This design was run with modified .lib files in place of the original ASAP7 PDK's. Gate delays, capacitances and power were changed (see the excerpt below), so these are not the results of the original ASAP7. The PDK's .lef, .gds and wire RC files are unchanged.

**src/rtl/spi_rom_pkg.sv**
```systemverilog
// Shared definitions for the SPI line fetcher: phase encoding, default read
// opcodes and the per-phase SCLK count helper.
package spi_rom_pkg;

  typedef enum logic [2:0] {
    ST_IDLE,
    ST_CMD,
    ST_ADDR,
    ST_DUMMY,
    ST_DATA,
    ST_DONE
  } state_e;

  localparam logic [7:0]  CMD_SINGLE_DEF = 8'h03;
  localparam logic [7:0]  CMD_QUAD_DEF   = 8'h6B;
  localparam int unsigned CMD_BITS       = 8;

  // Number of clk cycles spent in a phase; single-cycle phases report 1.
  function automatic int unsigned phase_len(input state_e      st,
                                            input logic        quad,
                                            input int unsigned addr_bits,
                                            input int unsigned quad_dummy,
                                            input int unsigned data_clks);
    int unsigned len;
    case (st)
      ST_CMD:   len = CMD_BITS;
      ST_ADDR:  len = addr_bits;
      ST_DUMMY: len = quad ? quad_dummy : 0;
      ST_DATA:  len = data_clks;
      default:  len = 1;
    endcase
    return len;
  endfunction

endpackage

```
**src/rtl/spi_line_bank.sv**
```systemverilog
// Ping-pong line store: two banks of DATA_CLKS nibbles, nibble or single-bit
// writes into one bank, combinational read of the other; never stalls.
module spi_line_bank
  import spi_rom_pkg::*;
#(
  parameter int DATA_CLKS = 136,
  parameter int NIB_W     = $clog2(DATA_CLKS)
) (
  input  logic             clk,
  input  logic             wr_en,
  input  logic             wr_bank,
  input  logic             wr_bit_mode,
  input  logic [NIB_W-1:0] wr_idx,
  input  logic [1:0]       wr_bit_pos,
  input  logic [3:0]       wr_nib,
  input  logic             wr_bit,
  input  logic             rd_bank,
  input  logic [NIB_W-1:0] rd_index,
  output logic [3:0]       rd_nibble
);

  localparam logic [NIB_W:0] DEPTH = (NIB_W + 1)'(DATA_CLKS);

  logic [3:0] mem [2][DATA_CLKS];

  // Contents are don't-care after reset, so the store carries no reset.
  always_ff @(posedge clk) begin
    if (wr_en) begin
      if (wr_bit_mode) begin
        mem[wr_bank][wr_idx][wr_bit_pos] <= wr_bit;
      end else begin
        mem[wr_bank][wr_idx] <= wr_nib;
      end
    end
  end

  always_comb begin
    rd_nibble = 4'h0;
    if ({1'b0, rd_index} < DEPTH) begin
      rd_nibble = mem[rd_bank][rd_index];
    end
  end

endmodule

```
**src/rtl/spi_line_fetcher.sv**
```systemverilog
// SPI/QSPI flash line fetcher: start -> cmd/addr/dummy/data -> done pulse and bank swap,
// cs high 8+ADDR_BITS+dummy+DATA_CLKS cycles; start while busy is dropped, abort returns to idle.
module spi_line_fetcher
  import spi_rom_pkg::*;
#(
  parameter int         DATA_CLKS  = 136,
  parameter int         ADDR_BITS  = 24,
  parameter int         QUAD_DUMMY = 8,
  parameter logic [7:0] CMD_SINGLE = CMD_SINGLE_DEF,
  parameter logic [7:0] CMD_QUAD   = CMD_QUAD_DEF,
  parameter int         NIB_W      = $clog2(DATA_CLKS)
) (
  input  logic                 clk,
  input  logic                 reset_n,
  input  logic                 start,
  input  logic                 abort,
  input  logic                 mode_quad,
  input  logic [ADDR_BITS-1:0] addr,
  output logic                 busy,
  output logic                 done,
  output logic                 front_bank,
  input  logic [NIB_W-1:0]     rd_index,
  output logic [3:0]           rd_nibble,
  output logic                 spi_cs,
  output logic                 spi_sclk,
  output logic                 spi_out0,
  output logic                 spi_dir0,
  input  logic [3:0]           spi_in
);

  localparam int LEN_A   = (ADDR_BITS > DATA_CLKS) ? ADDR_BITS : DATA_CLKS;
  localparam int LEN_B   = (LEN_A > QUAD_DUMMY) ? LEN_A : QUAD_DUMMY;
  localparam int MAX_LEN = (LEN_B > int'(CMD_BITS)) ? LEN_B : int'(CMD_BITS);
  localparam int CNT_W   = $clog2(MAX_LEN);
  localparam int SH_W    = int'(CMD_BITS) + ADDR_BITS;

  state_e            state_q, state_d;
  logic [CNT_W-1:0]  cnt_q, cnt_d;
  logic              quad_q, quad_d;
  logic [SH_W-1:0]   sh_q, sh_d;
  logic              busy_q, busy_d;
  logic              done_q, done_d;
  logic              cs_q, cs_d;
  logic              out0_q, out0_d;
  logic              dir0_q, dir0_d;
  logic              front_q, front_d;
  logic              last;

  logic              wr_en;
  logic [NIB_W-1:0]  wr_idx;

  always_comb begin
    state_d = state_q;
    cnt_d   = cnt_q;
    quad_d  = quad_q;
    sh_d    = sh_q;
    front_d = front_q;
    last    = (cnt_q == CNT_W'(phase_len(state_q, quad_q, ADDR_BITS, QUAD_DUMMY, DATA_CLKS) - 1));

    case (state_q)
      ST_IDLE: begin
        if (start && !abort) begin
          state_d = ST_CMD;
          cnt_d   = '0;
          quad_d  = mode_quad;
          sh_d    = {(mode_quad ? CMD_QUAD : CMD_SINGLE), addr};
        end
      end
      ST_DONE: begin
        state_d = ST_IDLE;
      end
      default: begin
        if (abort) begin
          state_d = ST_IDLE;
          cnt_d   = '0;
        end else begin
          // The serializer MSB is the bit currently on io0.
          if (state_q == ST_CMD || state_q == ST_ADDR) begin
            sh_d = sh_q << 1;
          end
          if (last) begin
            cnt_d = '0;
            case (state_q)
              ST_CMD:   state_d = ST_ADDR;
              ST_ADDR:  state_d = (quad_q && (QUAD_DUMMY > 0)) ? ST_DUMMY : ST_DATA;
              ST_DUMMY: state_d = ST_DATA;
              default:  state_d = ST_DONE;
            endcase
          end else begin
            cnt_d = cnt_q + CNT_W'(1);
          end
        end
      end
    endcase

    if (state_q == ST_DATA && state_d == ST_DONE) begin
      front_d = ~front_q;
    end

    // Outputs are registered from the next state so they change on the same edge as it.
    cs_d   = state_d inside {ST_CMD, ST_ADDR, ST_DUMMY, ST_DATA};
    busy_d = (state_d != ST_IDLE);
    done_d = (state_d == ST_DONE);
    dir0_d = state_d inside {ST_DUMMY, ST_DATA};
    out0_d = (state_d inside {ST_CMD, ST_ADDR}) ? sh_d[SH_W-1] : 1'b0;
  end

  always_ff @(posedge clk or negedge reset_n) begin
    if (!reset_n) begin
      state_q <= ST_IDLE;
      cnt_q   <= '0;
      quad_q  <= 1'b0;
      sh_q    <= '0;
      busy_q  <= 1'b0;
      done_q  <= 1'b0;
      cs_q    <= 1'b0;
      out0_q  <= 1'b0;
      dir0_q  <= 1'b0;
      front_q <= 1'b0;
    end else begin
      state_q <= state_d;
      cnt_q   <= cnt_d;
      quad_q  <= quad_d;
      sh_q    <= sh_d;
      busy_q  <= busy_d;
      done_q  <= done_d;
      cs_q    <= cs_d;
      out0_q  <= out0_d;
      dir0_q  <= dir0_d;
      front_q <= front_d;
    end
  end

  // Flash launches on the SCLK fall (a clk rise), so the sample at the clk rise ending a DATA cycle is stable.
  assign wr_en  = (state_q == ST_DATA) && !abort;
  assign wr_idx = quad_q ? NIB_W'(cnt_q) : NIB_W'(cnt_q >> 2);

  spi_line_bank #(
    .DATA_CLKS (DATA_CLKS),
    .NIB_W     (NIB_W)
  ) u_bank (
    .clk         (clk),
    .wr_en       (wr_en),
    .wr_bank     (~front_q),
    .wr_bit_mode (~quad_q),
    .wr_idx      (wr_idx),
    .wr_bit_pos  (~cnt_q[1:0]),
    .wr_nib      (spi_in),
    .wr_bit      (spi_in[1]),
    .rd_bank     (front_q),
    .rd_index    (rd_index),
    .rd_nibble   (rd_nibble)
  );

  assign busy       = busy_q;
  assign done       = done_q;
  assign front_bank = front_q;
  assign spi_cs     = cs_q;
  assign spi_out0   = out0_q;
  assign spi_dir0   = dir0_q;
  assign spi_sclk   = ~clk;

endmodule

```
**config.mk**
```make
export PLATFORM = asap7
export DESIGN_NAME = spi_line_fetcher
export DESIGN_NICKNAME = d
export VERILOG_FILES = /design/src/rtl/spi_rom_pkg.sv /design/src/rtl/spi_line_bank.sv /design/src/rtl/spi_line_fetcher.sv
export SDC_FILE = /design/constraint.sdc
export NUM_CORES = 2
export LEC_CHECK = 0
export BUFFER_PORTS_ARGS = -buffer_cell BUFx2_ASAP7_75t_R
export CORE_AREA = 1 1 43.3 43.5
export CORNER = WC
export CTS_CLUSTER_DIAMETER = 25
export DETAILED_ROUTE_END_ITERATION = 7
export DIE_AREA = 0 0 44.3 44.5
export PLACE_DENSITY = 0.67
export SYNTH_ARGS = -nofsm -noshare
export SYNTH_HDL_FRONTEND = slang
export SYNTH_SLANG_ARGS = --single-unit
export WC_NLDM_LIB_FILES = /design/modified/asap7sc7p5t_AO_RVT_SS_nldm_211120.lib /design/modified/asap7sc7p5t_INVBUF_RVT_SS_nldm_220122.lib /design/modified/asap7sc7p5t_OA_RVT_SS_nldm_211120.lib /design/modified/asap7sc7p5t_SIMPLE_RVT_SS_nldm_211120.lib /design/modified/asap7sc7p5t_SEQ_RVT_SS_nldm_220123.lib
```
**constraint.sdc**
```tcl
# times in ps, capacitances in fF
create_clock -name clk -period 2170 [get_ports clk]
set_input_delay 434 -clock clk [delete_from_list [all_inputs] [get_ports clk]]
set_output_delay 434 -clock clk [all_outputs]
set_load 2 [all_outputs]
```
**asap7_excerpts/config.mk**
```make
# Some lines of asap7/config.mk
# A value set with ?= is a default, which the design's own settings replace.
export DONT_USE_CELLS          = *x1p*_ASAP7* *xp*_ASAP7*
export DONT_USE_CELLS          += SDF* ICG*
export PLACE_DENSITY ?= 0.60
export MIN_ROUTING_LAYER       ?= M2
export MIN_CLK_ROUTING_LAYER   ?= M4
export MAX_ROUTING_LAYER       ?= M7
```
**asap7_excerpts/tech.lef**
```lef
# Some lines of asap7/lef/asap7_tech_1x_201209.lef
LAYER M1
  TYPE ROUTING ;
  DIRECTION VERTICAL ;
  PITCH 0.036 ;
  WIDTH 0.018 ;
END M1
LAYER M2
  TYPE ROUTING ;
  DIRECTION HORIZONTAL ;
  WIDTH 0.018 ;
  PITCH 0.045 0.036 ;
END M2
LAYER M3
  TYPE ROUTING ;
  DIRECTION VERTICAL ;
  PITCH 0.036 ;
  WIDTH 0.018 ;
END M3
LAYER M4
  TYPE ROUTING ;
  DIRECTION HORIZONTAL ;
  PITCH 0.048 ;
  WIDTH 0.024 ;
END M4
LAYER M5
  TYPE ROUTING ;
  DIRECTION VERTICAL ;
  PITCH 0.048 ;
  WIDTH 0.024 ;
END M5
LAYER M6
  TYPE ROUTING ;
  DIRECTION HORIZONTAL ;
  PITCH 0.064 ;
  WIDTH 0.032 ;
END M6
LAYER M7
  TYPE ROUTING ;
  DIRECTION VERTICAL ;
  PITCH 0.064 ;
  WIDTH 0.032 ;
  TYPE ROUTING ;
  DIRECTION VERTICAL ;
END M7
# Some lines of asap7/lef/asap7sc7p5t_28_R_1x_220121a.lef
SITE asap7sc7p5t
  CLASS CORE ;
  SIZE 0.054 BY 0.270 ;
END asap7sc7p5t
```
**asap7_excerpts/setRC.tcl**
```tcl
# Some lines of asap7/setRC.tcl
# kohm/um and fF/um, for estimates until the routed wires are extracted.
set_layer_rc -layer M2 -resistance 4.62311E-02 -capacitance 1.84542E-01
set_layer_rc -layer M3 -resistance 3.63251E-02 -capacitance 1.53955E-01
set_layer_rc -layer M4 -resistance 2.03083E-02 -capacitance 1.89434E-01
set_layer_rc -layer M5 -resistance 1.93005E-02 -capacitance 1.71593E-01
set_layer_rc -layer M6 -resistance 1.18619E-02 -capacitance 1.76146E-01
set_layer_rc -layer M7 -resistance 1.25311E-02 -capacitance 1.47030E-01
set_wire_rc -signal -resistance 3.23151E-02 -capacitance 1.73323E-01
set_wire_rc -clock -resistance 5.13971E-02 -capacitance 1.44549E-01
```
**asap7_excerpts/modified/cells.lib**
```liberty
/* Modified .lib (not the original ASAP7 values) */
/* Excerpt of the modified library that the flow read. It holds, for a selection of cell families,
   the type with the most total area after synthesis. The tables are samples, cut to their first
   index points. All files have the units and conditions of the first. Other cells, attributes and
   tables are omitted. */
/* /design/modified/asap7sc7p5t_AO_RVT_SS_nldm_211120.lib (modified) */
library (asap7sc7p5t_AO_RVT_SS_nldm_211120) {
  delay_model : table_lookup;
  capacitive_load_unit (1,ff);
  leakage_power_unit : "1pW";
  time_unit : "1ps";
  voltage_unit : "1V";
  nom_voltage : 0.63;
  lu_table_template (delay_template_7x7_x1) {
    variable_1 : input_net_transition;
    variable_2 : total_output_net_capacitance;
  }
  cell (AO21x1_ASAP7_75t_R) {
    area : 0.08748;
    leakage_power () {
      value : 2425.27;
    }
    pin (Y) {
      direction : output;
      function : "(A1 * A2) + (B)";
      max_capacitance : 46.08;
      timing () {
        related_pin : "A1";
        timing_sense : positive_unate;
        timing_type : combinational;
        cell_rise (delay_template_7x7_x1) {
          index_1 ("5, 10");
          index_2 ("0.72, 1.44");
          values ( \
            "46.1172, 55.9306", \
            "48.4771, 58.2964" \
          );
        }
      }
    }
    pin (A1) {
      direction : input;
      capacitance : 0.442475;
    }
    pin (A2) {
      direction : input;
      capacitance : 0.454297;
    }
    pin (B) {
      direction : input;
      capacitance : 0.455061;
    }
  }
}
/* /design/modified/asap7sc7p5t_INVBUF_RVT_SS_nldm_220122.lib (modified) */
library (asap7sc7p5t_INVBUF_RVT_SS_nldm_211120) {
  lu_table_template (delay_template_7x7_x1) {
    variable_1 : input_net_transition;
    variable_2 : total_output_net_capacitance;
  }
  cell (BUFx2_ASAP7_75t_R) {
    area : 0.0729;
    leakage_power () {
      value : 2677.98;
    }
    pin (Y) {
      direction : output;
      function : "A";
      max_capacitance : 92.16;
      timing () {
        related_pin : "A";
        timing_sense : positive_unate;
        timing_type : combinational;
        cell_rise (delay_template_7x7_x1) {
          index_1 ("5, 10, 20");
          index_2 ("1.44, 2.88");
          values ( \
            "35.8784, 43.6661", \
            "38.6672, 46.4896", \
            "43.9486, 51.7005" \
          );
        }
      }
    }
    pin (A) {
      direction : input;
      capacitance : 0.511565;
    }
  }
  cell (INVx1_ASAP7_75t_R) {
    area : 0.04374;
    leakage_power () {
      value : 806.16;
    }
    pin (Y) {
      direction : output;
      function : "!A";
      max_capacitance : 46.08;
      timing () {
        related_pin : "A";
        timing_sense : negative_unate;
        timing_type : combinational;
        cell_rise (delay_template_7x7_x1) {
          index_1 ("5, 10");
          index_2 ("0.72, 1.44, 2.88");
          values ( \
            "15.5996, 22.9586, 37.4896", \
            "18.3776, 25.7874, 40.335" \
          );
        }
      }
    }
    pin (A) {
      direction : input;
      capacitance : 0.497739;
    }
  }
}
/* /design/modified/asap7sc7p5t_OA_RVT_SS_nldm_211120.lib (modified) */
library (asap7sc7p5t_OA_RVT_SS_nldm_211120) {
  lu_table_template (delay_template_7x7_x1) {
    variable_1 : input_net_transition;
    variable_2 : total_output_net_capacitance;
  }
  power_lut_template (power_template_7x7_x1) {
    variable_1 : input_transition_time;
    variable_2 : total_output_net_capacitance;
  }
  cell (OA21x2_ASAP7_75t_R) {
    area : 0.10206;
    leakage_power () {
      value : 1996.54;
    }
    pin (Y) {
      direction : output;
      function : "(A1 * B) + (A2 * B)";
      max_capacitance : 92.16;
      timing () {
        related_pin : "A1";
        timing_sense : positive_unate;
        timing_type : combinational;
        cell_rise (delay_template_7x7_x1) {
          index_1 ("5, 10, 20");
          index_2 ("1.44, 2.88");
          values ( \
            "32.3111, 38.5195", \
            "33.9494, 40.1663", \
            "37.6433, 43.8306" \
          );
        }
      }
      internal_power () {
        related_pin : "B";
        when : "(!A1 * A2)";
        rise_power (power_template_7x7_x1) {
          index_1 ("5, 10");
          index_2 ("1.44, 2.88, 5.76");
          values ( \
            "0.123889, 0.129331, 0.134402", \
            "0.122155, 0.127406, 0.132564" \
          );
        }
      }
    }
    pin (A1) {
      direction : input;
      capacitance : 0.446314;
    }
    pin (A2) {
      direction : input;
      capacitance : 0.472344;
    }
    pin (B) {
      direction : input;
      capacitance : 0.462499;
    }
  }
}
/* /design/modified/asap7sc7p5t_SIMPLE_RVT_SS_nldm_211120.lib (modified) */
library (asap7sc7p5t_SIMPLE_RVT_SS_nldm_211120) {
  lu_table_template (delay_template_7x7_x1) {
    variable_1 : input_net_transition;
    variable_2 : total_output_net_capacitance;
  }
  power_lut_template (power_template_7x7_x1) {
    variable_1 : input_transition_time;
    variable_2 : total_output_net_capacitance;
  }
  cell (AND3x1_ASAP7_75t_R) {
    area : 0.08748;
    leakage_power () {
      value : 1809.36;
    }
    pin (Y) {
      direction : output;
      function : "(A * B * C)";
      max_capacitance : 46.08;
      timing () {
        related_pin : "A";
        timing_sense : positive_unate;
        timing_type : combinational;
        cell_rise (delay_template_7x7_x1) {
          index_1 ("5, 10, 20");
          index_2 ("0.72, 1.44, 2.88");
          values ( \
            "35.5993, 42.0753, 53.3103", \
            "36.9431, 43.3809, 54.648", \
            "40.0233, 46.4801, 57.7392" \
          );
        }
      }
    }
    pin (A) {
      direction : input;
      capacitance : 0.526721;
    }
    pin (B) {
      direction : input;
      capacitance : 0.490688;
    }
    pin (C) {
      direction : input;
      capacitance : 0.489929;
    }
  }
  cell (NAND2x1_ASAP7_75t_R) {
    area : 0.08748;
    leakage_power () {
      value : 1030.1;
    }
    pin (Y) {
      direction : output;
      function : "(!A) + (!B)";
      max_capacitance : 46.08;
      timing () {
        related_pin : "A";
        timing_sense : negative_unate;
        timing_type : combinational;
        cell_rise (delay_template_7x7_x1) {
          index_1 ("5, 10, 20");
          index_2 ("0.72, 1.44, 2.88");
          values ( \
            "16.1529, 21.2748, 31.3027", \
            "17.9272, 23.0931, 33.1626", \
            "21.7448, 26.8793, 36.9491" \
          );
        }
      }
    }
    pin (A) {
      direction : input;
      capacitance : 0.878654;
    }
    pin (B) {
      direction : input;
      capacitance : 0.878222;
    }
  }
  cell (NOR2x1_ASAP7_75t_R) {
    area : 0.08748;
    leakage_power () {
      value : 2272.25;
    }
    pin (Y) {
      direction : output;
      function : "(!A * !B)";
      max_capacitance : 46.08;
      timing () {
        related_pin : "A";
        timing_sense : negative_unate;
        timing_type : combinational;
        cell_rise (delay_template_7x7_x1) {
          index_1 ("5, 10");
          index_2 ("0.72, 1.44, 2.88");
          values ( \
            "24.8216, 33.0987, 49.4724", \
            "27.7267, 36.0653, 52.5063" \
          );
        }
      }
      internal_power () {
        related_pin : "B";
        rise_power (power_template_7x7_x1) {
          index_1 ("5, 10");
          index_2 ("0.72, 1.44");
          values ( \
            "0.136088, 0.138068", \
            "0.132439, 0.134815" \
          );
        }
      }
    }
    pin (A) {
      direction : input;
      capacitance : 0.695752;
    }
    pin (B) {
      direction : input;
      capacitance : 0.707184;
    }
  }
  cell (OR3x1_ASAP7_75t_R) {
    area : 0.08748;
    leakage_power () {
      value : 1105.6;
    }
    pin (Y) {
      direction : output;
      function : "(A) + (B) + (C)";
      max_capacitance : 46.08;
      timing () {
        related_pin : "A";
        timing_sense : positive_unate;
        timing_type : combinational;
        cell_rise (delay_template_7x7_x1) {
          index_1 ("5, 10, 20");
          index_2 ("0.72, 1.44");
          values ( \
            "26.3736, 33.0549", \
            "28.7645, 35.4788", \
            "33.5327, 40.2113" \
          );
        }
      }
    }
    pin (A) {
      direction : input;
      capacitance : 0.411884;
    }
    pin (B) {
      direction : input;
      capacitance : 0.383177;
    }
    pin (C) {
      direction : input;
      capacitance : 0.383568;
    }
  }
  cell (TIEHIx1_ASAP7_75t_R) {
    area : 0.04374;
    leakage_power () {
      value : 1.11723;
    }
    pin (H) {
      direction : output;
      function : "1";
    }
  }
  cell (XNOR2x2_ASAP7_75t_R) {
    area : 0.16038;
    leakage_power () {
      value : 2558.37;
    }
    pin (Y) {
      direction : output;
      function : "(A * B) + (!A * !B)";
      max_capacitance : 92.16;
      timing () {
        related_pin : "A";
        timing_sense : positive_unate;
        timing_type : combinational;
        when : "B";
        cell_rise (delay_template_7x7_x1) {
          index_1 ("5, 10, 20");
          index_2 ("1.44, 2.88");
          values ( \
            "34.4817, 40.8453", \
            "35.9127, 42.2786", \
            "38.7331, 45.0873" \
          );
        }
      }
    }
    pin (A) {
      direction : input;
      capacitance : 0.721753;
    }
    pin (B) {
      direction : input;
      capacitance : 0.687033;
    }
  }
}
/* /design/modified/asap7sc7p5t_SEQ_RVT_SS_nldm_220123.lib (modified) */
library (asap7sc7p5t_SEQ_RVT_SS_nldm_220123) {
  lu_table_template (delay_template_7x7) {
    variable_1 : input_net_transition;
    variable_2 : total_output_net_capacitance;
  }
  power_lut_template (passive_power_template_7x1) {
    variable_1 : input_transition_time;
  }
  cell (DFFHQNx1_ASAP7_75t_R) {
    area : 0.2916;
    leakage_power () {
      value : 2581.56;
    }
    pin (QN) {
      direction : output;
      function : "IQN";
      max_capacitance : 46.08;
      timing () {
        related_pin : "CLK";
        timing_sense : non_unate;
        timing_type : rising_edge;
        cell_rise (delay_template_7x7) {
          index_1 ("5, 10");
          index_2 ("0.72, 1.44, 2.88");
          values ( \
            "78.5386, 87.2496, 101.513", \
            "80.5986, 89.3036, 103.574" \
          );
        }
      }
    }
    pin (CLK) {
      direction : input;
      capacitance : 0.348378;
      internal_power () {
        when : "(!D * !QN)";
        fall_power (passive_power_template_7x1) {
          index_1 ("5, 10, 20");
          values ( \
            "0.320424, 0.318931, 0.316022" \
          );
        }
      }
    }
    pin (D) {
      direction : input;
      capacitance : 0.409286;
    }
    ff (IQN,IQNN) {
      clocked_on : "CLK";
      next_state : "!D";
    }
  }
}
```
(results with the modified .lib)
# Word-level counts from Yosys, hierarchy flattened
# Memory sizes are Yosys's and may differ from the RTL's.
# Cells that the tools add are included.
# word_totals
ff_bits	50
n_memories	1
ram_bits	1088
elab_cells	1178
out_inout_bits	11
# classes
eq_ne	13
mux	579
n_addsub	2
n_lt_le_gt_ge	6
n_bitwise	550
n_reduce_logical	16
# memory_table
memory	words	width	read_ports	rd_clocked_by_memory_dff	write_ports	line	source
u_bank.mem	2	544	1	0	1	spi_line_bank.sv:24	logic [3:0] mem [2][DATA_CLKS];
# ops
operator	count
$mux W544	2
$mux W1	550
$or A1 B1 Y1	544
$mux W32	3
$demux W4 S8	2
$pmux W32 S2	1
$bmux W4 S8	1
$mux W8	4
$pmux W8 S4	1
$mux W4	6
$ge A9 B9 Y1 const B	2
$not A8 Y9	2
$pmux W8 S2	1
$eq A3 B2 Y1 const B	4
$eq A3 B3 Y1 const B	4
$mux W3	4
$lt A9 B1 Y1 const B	1
$pmux W3 S3	1
$add A8 B1 Y8 const B	1
$eq A8 B8 Y1	1
$lt A8 B8 Y1 const B	1
$sub A8 B1 Y8 const B	1
$mux W7	1
$eq A3 B1 Y1 const B	2
other kinds (17)	26

# Longest topological paths before layout
# logic_depth
ltp_word	10
depth_mapped	12
depth_no_buf	9

# Modules after synthesis
# From an unflattened synthesis, not the netlist that was laid out.
# hier_totals
cells_unflattened	7359
area_unflattened_um2	898.653
# by_module_without_submodules
mod	area_each_um2	n_inst	cells_per_inst
spi_line_bank	858.164	1	7072
spi_line_fetcher	40.489	1	287

# Use of the excerpt's cells after synthesis
# synth_cells_by_type
cell	count	total_area_um2
DFFHQNx1	1088	317.261
NOR2x1	843	73.746
OA21x2	704	71.850
AND3x1	790	69.109
NAND2x1	668	58.437
AO21x1	604	52.838
BUFx2	643	46.875
OR3x1	279	24.407
INVx1	445	19.464
XNOR2x2	6	0.962
TIEHIx1	1	0.044
types not in the excerpt (36)	1476	171.286
total	7547	906.278

(results with the modified .lib)
==> key figures <==
Final layout
  – Filler instances: 9182
  – Post-route cell area: 912 sq um
  – Multi-input logic area: 497 sq um
  – Nets: 7201
  – Layout cell share with drive strength beyond 1: 28.1%
  – Final core utilization: 50.9%
  – # diodes: 0
  – Layout area overhead: 0.605%
  – Register Area: 336 sq um

Setup path
  – Data required time of the critical path: 1736 ps
  – Reg2reg end: u_bank.mem[1][190]
  – CP endpoint kind: output port
  – Startpoint Class: register
  – Crit Reg-Reg Startpoint: quad_q
  – Crit path kind: reg -> out
  – Critical path data arrival time: 1638 ps
  – Setup slack, reg-to-reg: 732 ps
  – Crit path max fanout: 60
  – FF-to-FF path depth: 8

Placed design
  – Setup WS pre-CTS: 180 ps
  – Placed inst area: 887 sq um
  – Gpl congestion: 0.616
  – Port bufs: 51
  – Dpl hpwl: 16.3 mm

Hold path
  – Min-Delay Path Class: reg -> reg
  – Hold Path Stages: 1
  – Hold path startpoint: sh_q[31]
  – Worst Hold Path EP: sh_q[31]

Synthesis
  – Ys async rst share: 4.39%
  – Post-synthesis instance total: 7547
  – Primary FF master, synth: DFFHQNx1
  – Cell variety after synth: 47
  – Post-synthesis sequential area ratio: 37.1%
  – Yosys synthesis warning count: 1
  – List of most frequent post-synthesis cells: DFFHQNx1 (1088), NOR2x1 (843), AND3x1 (790), OA21x2 (704), NAND2x1 (668)
  – Cell area after synthesis: 906 sq um
  – Synth area leader: DFFHQNx1
  – Top-count cell post-synth: DFFHQNx1
  – Top cell type's share of synthesized area: 35.0%
  – Area contributors post-synth: DFFHQNx1 (35%), NOR2x1 (8.1%), OA21x2 (7.9%), AND3x1 (7.6%), NAND2x1 (6.4%)
  – Syn avg cell area: 0.120 sq um
  – Register bit total from synthesis: 1138

Timing
  – RSZ-0062 raised after global routing: false
  – Fin crit period: 2072 ps
  – Setup Viol. Count Final: 0
  – Final worst setup slack: 97.8 ps
  – Fmax: 483 MHz
  – Least-Margin Pin Slew: 322 ps
  – Skew final: 35.1 ps
  – Final hold violations: 0
  – Setup TNS: 0 ps
  – Max Slew Vio Count: 6
  – Slew headroom: -0.533%
  – Final period util: 95.5%

Route
  – Drt via density: 9.23
  – Wirelength, routed: 27.1 mm
  – Drt pass-1 iters: 4
  – ANT nets after route: 0
  – # DRC: 0
  – Vias: 70100
  – Initial drt markers: 1928
  – WL/cell: 3.57 microns

CTS
  – CTS tree: done
  – CTS Buf Count: 60
  – Hold-fix buffers, CTS: 0
  – Post-CTS Setup Bufs: 0
  – Clock-pin slew on the worst setup and hold paths: 39 ps
  – H-tree Lvls: 2
  – Bufs on Longest Clock Path: 3
  – Root Buffer: BUFx8
  – Clk Latency, worst-skew pair: 267 ps
  – PostCTS Resize Cnt: 0

GRT
  – Largest net degree at the start of global routing: 74
  – Number of global-route vias before repair: 58800
  – Total grt overflow: 0
  – Total GRT Usage: 15.7%
  – First-pass GRT wire length: 37.9 mm

Power and ir drop
  – Leak: 12500 nW
  – Cell Pwr Density: 1160 nW/um^2
  – Peak VDD IR: 0.921 mV

Die
  – Core Area: 1790 sq um
  – Initial Utilization: 50.6%
  – Die H: 44.5 microns
  – Rows: 157
  – Die Span X: 44.3 microns
  – Die area: 1970 sq um
  – # IOs: 52

Job
  – Maxcap violations: 0

Run status
  – Status: complete, but fails checks
  – Failing checks: max-slew violations
cells by family (layout without fill, tap and decap cells):
family / after synthesis / count (layout) / share of synthesized area, %
AO/OA/AOI/OAI: 1961 / 1961 / 22.7
XOR/XNOR: 6 / 6 / 0.106
buffers and inverters: 1161 / 774 / 8.08
flip-flops: 1138 / 1138 / 37.1
AND/OR/NAND/NOR: 3280 / 3280 / 32.0
other: 1 / 50 / 0.00483
stage by stage:
step                hold slack, ps  std cells  power, mW
finish                        90.6       7602       1.05
global route                  96.2       7602       1.07
CTS                           92.2       7602       1.05
detailed placement            89.1       7491      0.715
global placement              90.7       7491      0.713
floorplan                     85.6       7596      0.657
layout by cell type, fill, tap and decap left out, types with 4 or more instances in the layout:
master,count
OAI21x1,48
AO32x1,11
OR3x1,279
DFFASRHQNx1,50
NAND2x1,668
AO22x1,19
NOR2x1,843
AND4x1,70
INVx6,4
BUFx16f,56
TIEHIx1,50
NOR2x2,7
OR5x1,11
AOI21x1,43
BUFx2,103
AND3x1,790
INVx2,4
BUFx6f,28
OA33x2,47
DFFHQNx1,1088
INVx4,9
AND2x2,485
BUFx3,42
AO222x2,6
BUFx8,10
INVx1,449
OA21x2,704
AO21x1,602
BUFx5,51
OA211x2,390
AOI22x1,29
INVx3,9
XNOR2x2,6
OR4x1,76
AOI211x1,5
OR2x2,45
AO221x1,41
critical path, stage by stage (launching register included):
cell and delay, ps:
DFFASRHQNx1 131, BUFx5 141, BUFx5 191, BUFx5 196
AND2x2 65, AO21x1 68, AOI22x1 54, AND3x1 49
OR4x1 89, OA21x2 49, AO21x1 87, AO21x1 115
BUFx2 80
registers in the layout, indices dropped and copies added (netlist names):
name and cells:
u_bank.mem 1088, sh_q 32, cnt_q 8, state_q 3, busy 1, done 1, front_bank 1, quad_q 1
spi_cs 1, spi_dir0 1, spi_out0 1
layer usage:
| metal | part of all wire [%] | routed length, microns | GRT usage, % | up-vias |
|---|---|---|---|---|
| M4 | 14 | 3800 | 4.12 | 458 |
| M6 | 0.022 | 6 | 0 | 0 |
| M1 | - | - | - | 24800 |
| M5 | 2.3 | 624 | 2.40 | 8 |
| M7 | 0 | 0 | 0 | - |
| M2 | 35 | 9450 | 37.4 | 38900 |
| M3 | 49 | 13200 | 32.5 | 5968 |
power breakdown:
group          switching, mW  internal [mW]  leakage, nW  total, mW
Sequential            0.0135          0.363         2910      0.379
Clock                  0.159          0.186          712      0.345
Combinational          0.213          0.107         8860      0.329
Total                  0.385          0.656        12500       1.05
worst max path at each step:
| stage | start | endpoint | cells past startpoint |
|---|---|---|---|
| after CTS | front_bank | rd_nibble[0] | 12 |
| after floorplan | rd_index[1] | rd_nibble[1] | 11 |
| after global placement | rd_index[0] | rd_nibble[0] | 10 |
| after global routing | front_bank | rd_nibble[0] | 12 |
| final | front_bank | rd_nibble[0] | 12 |
| after detailed placement | rd_index[0] | rd_nibble[0] | 10 |
layout make-up:
cell class / count / area share, %
clock buffer: 83 / 2.40
clock inverter: 30 / 0.358
inverter: 450 / 2.19
multi-input combinational: 5247 / 54.5
sequential: 1138 / 36.9
tap: 393 / 1.26
tie: 50 / 0.240
timing repair buffer: 211 / 2.18
Power figures use the tool's default switching activity.
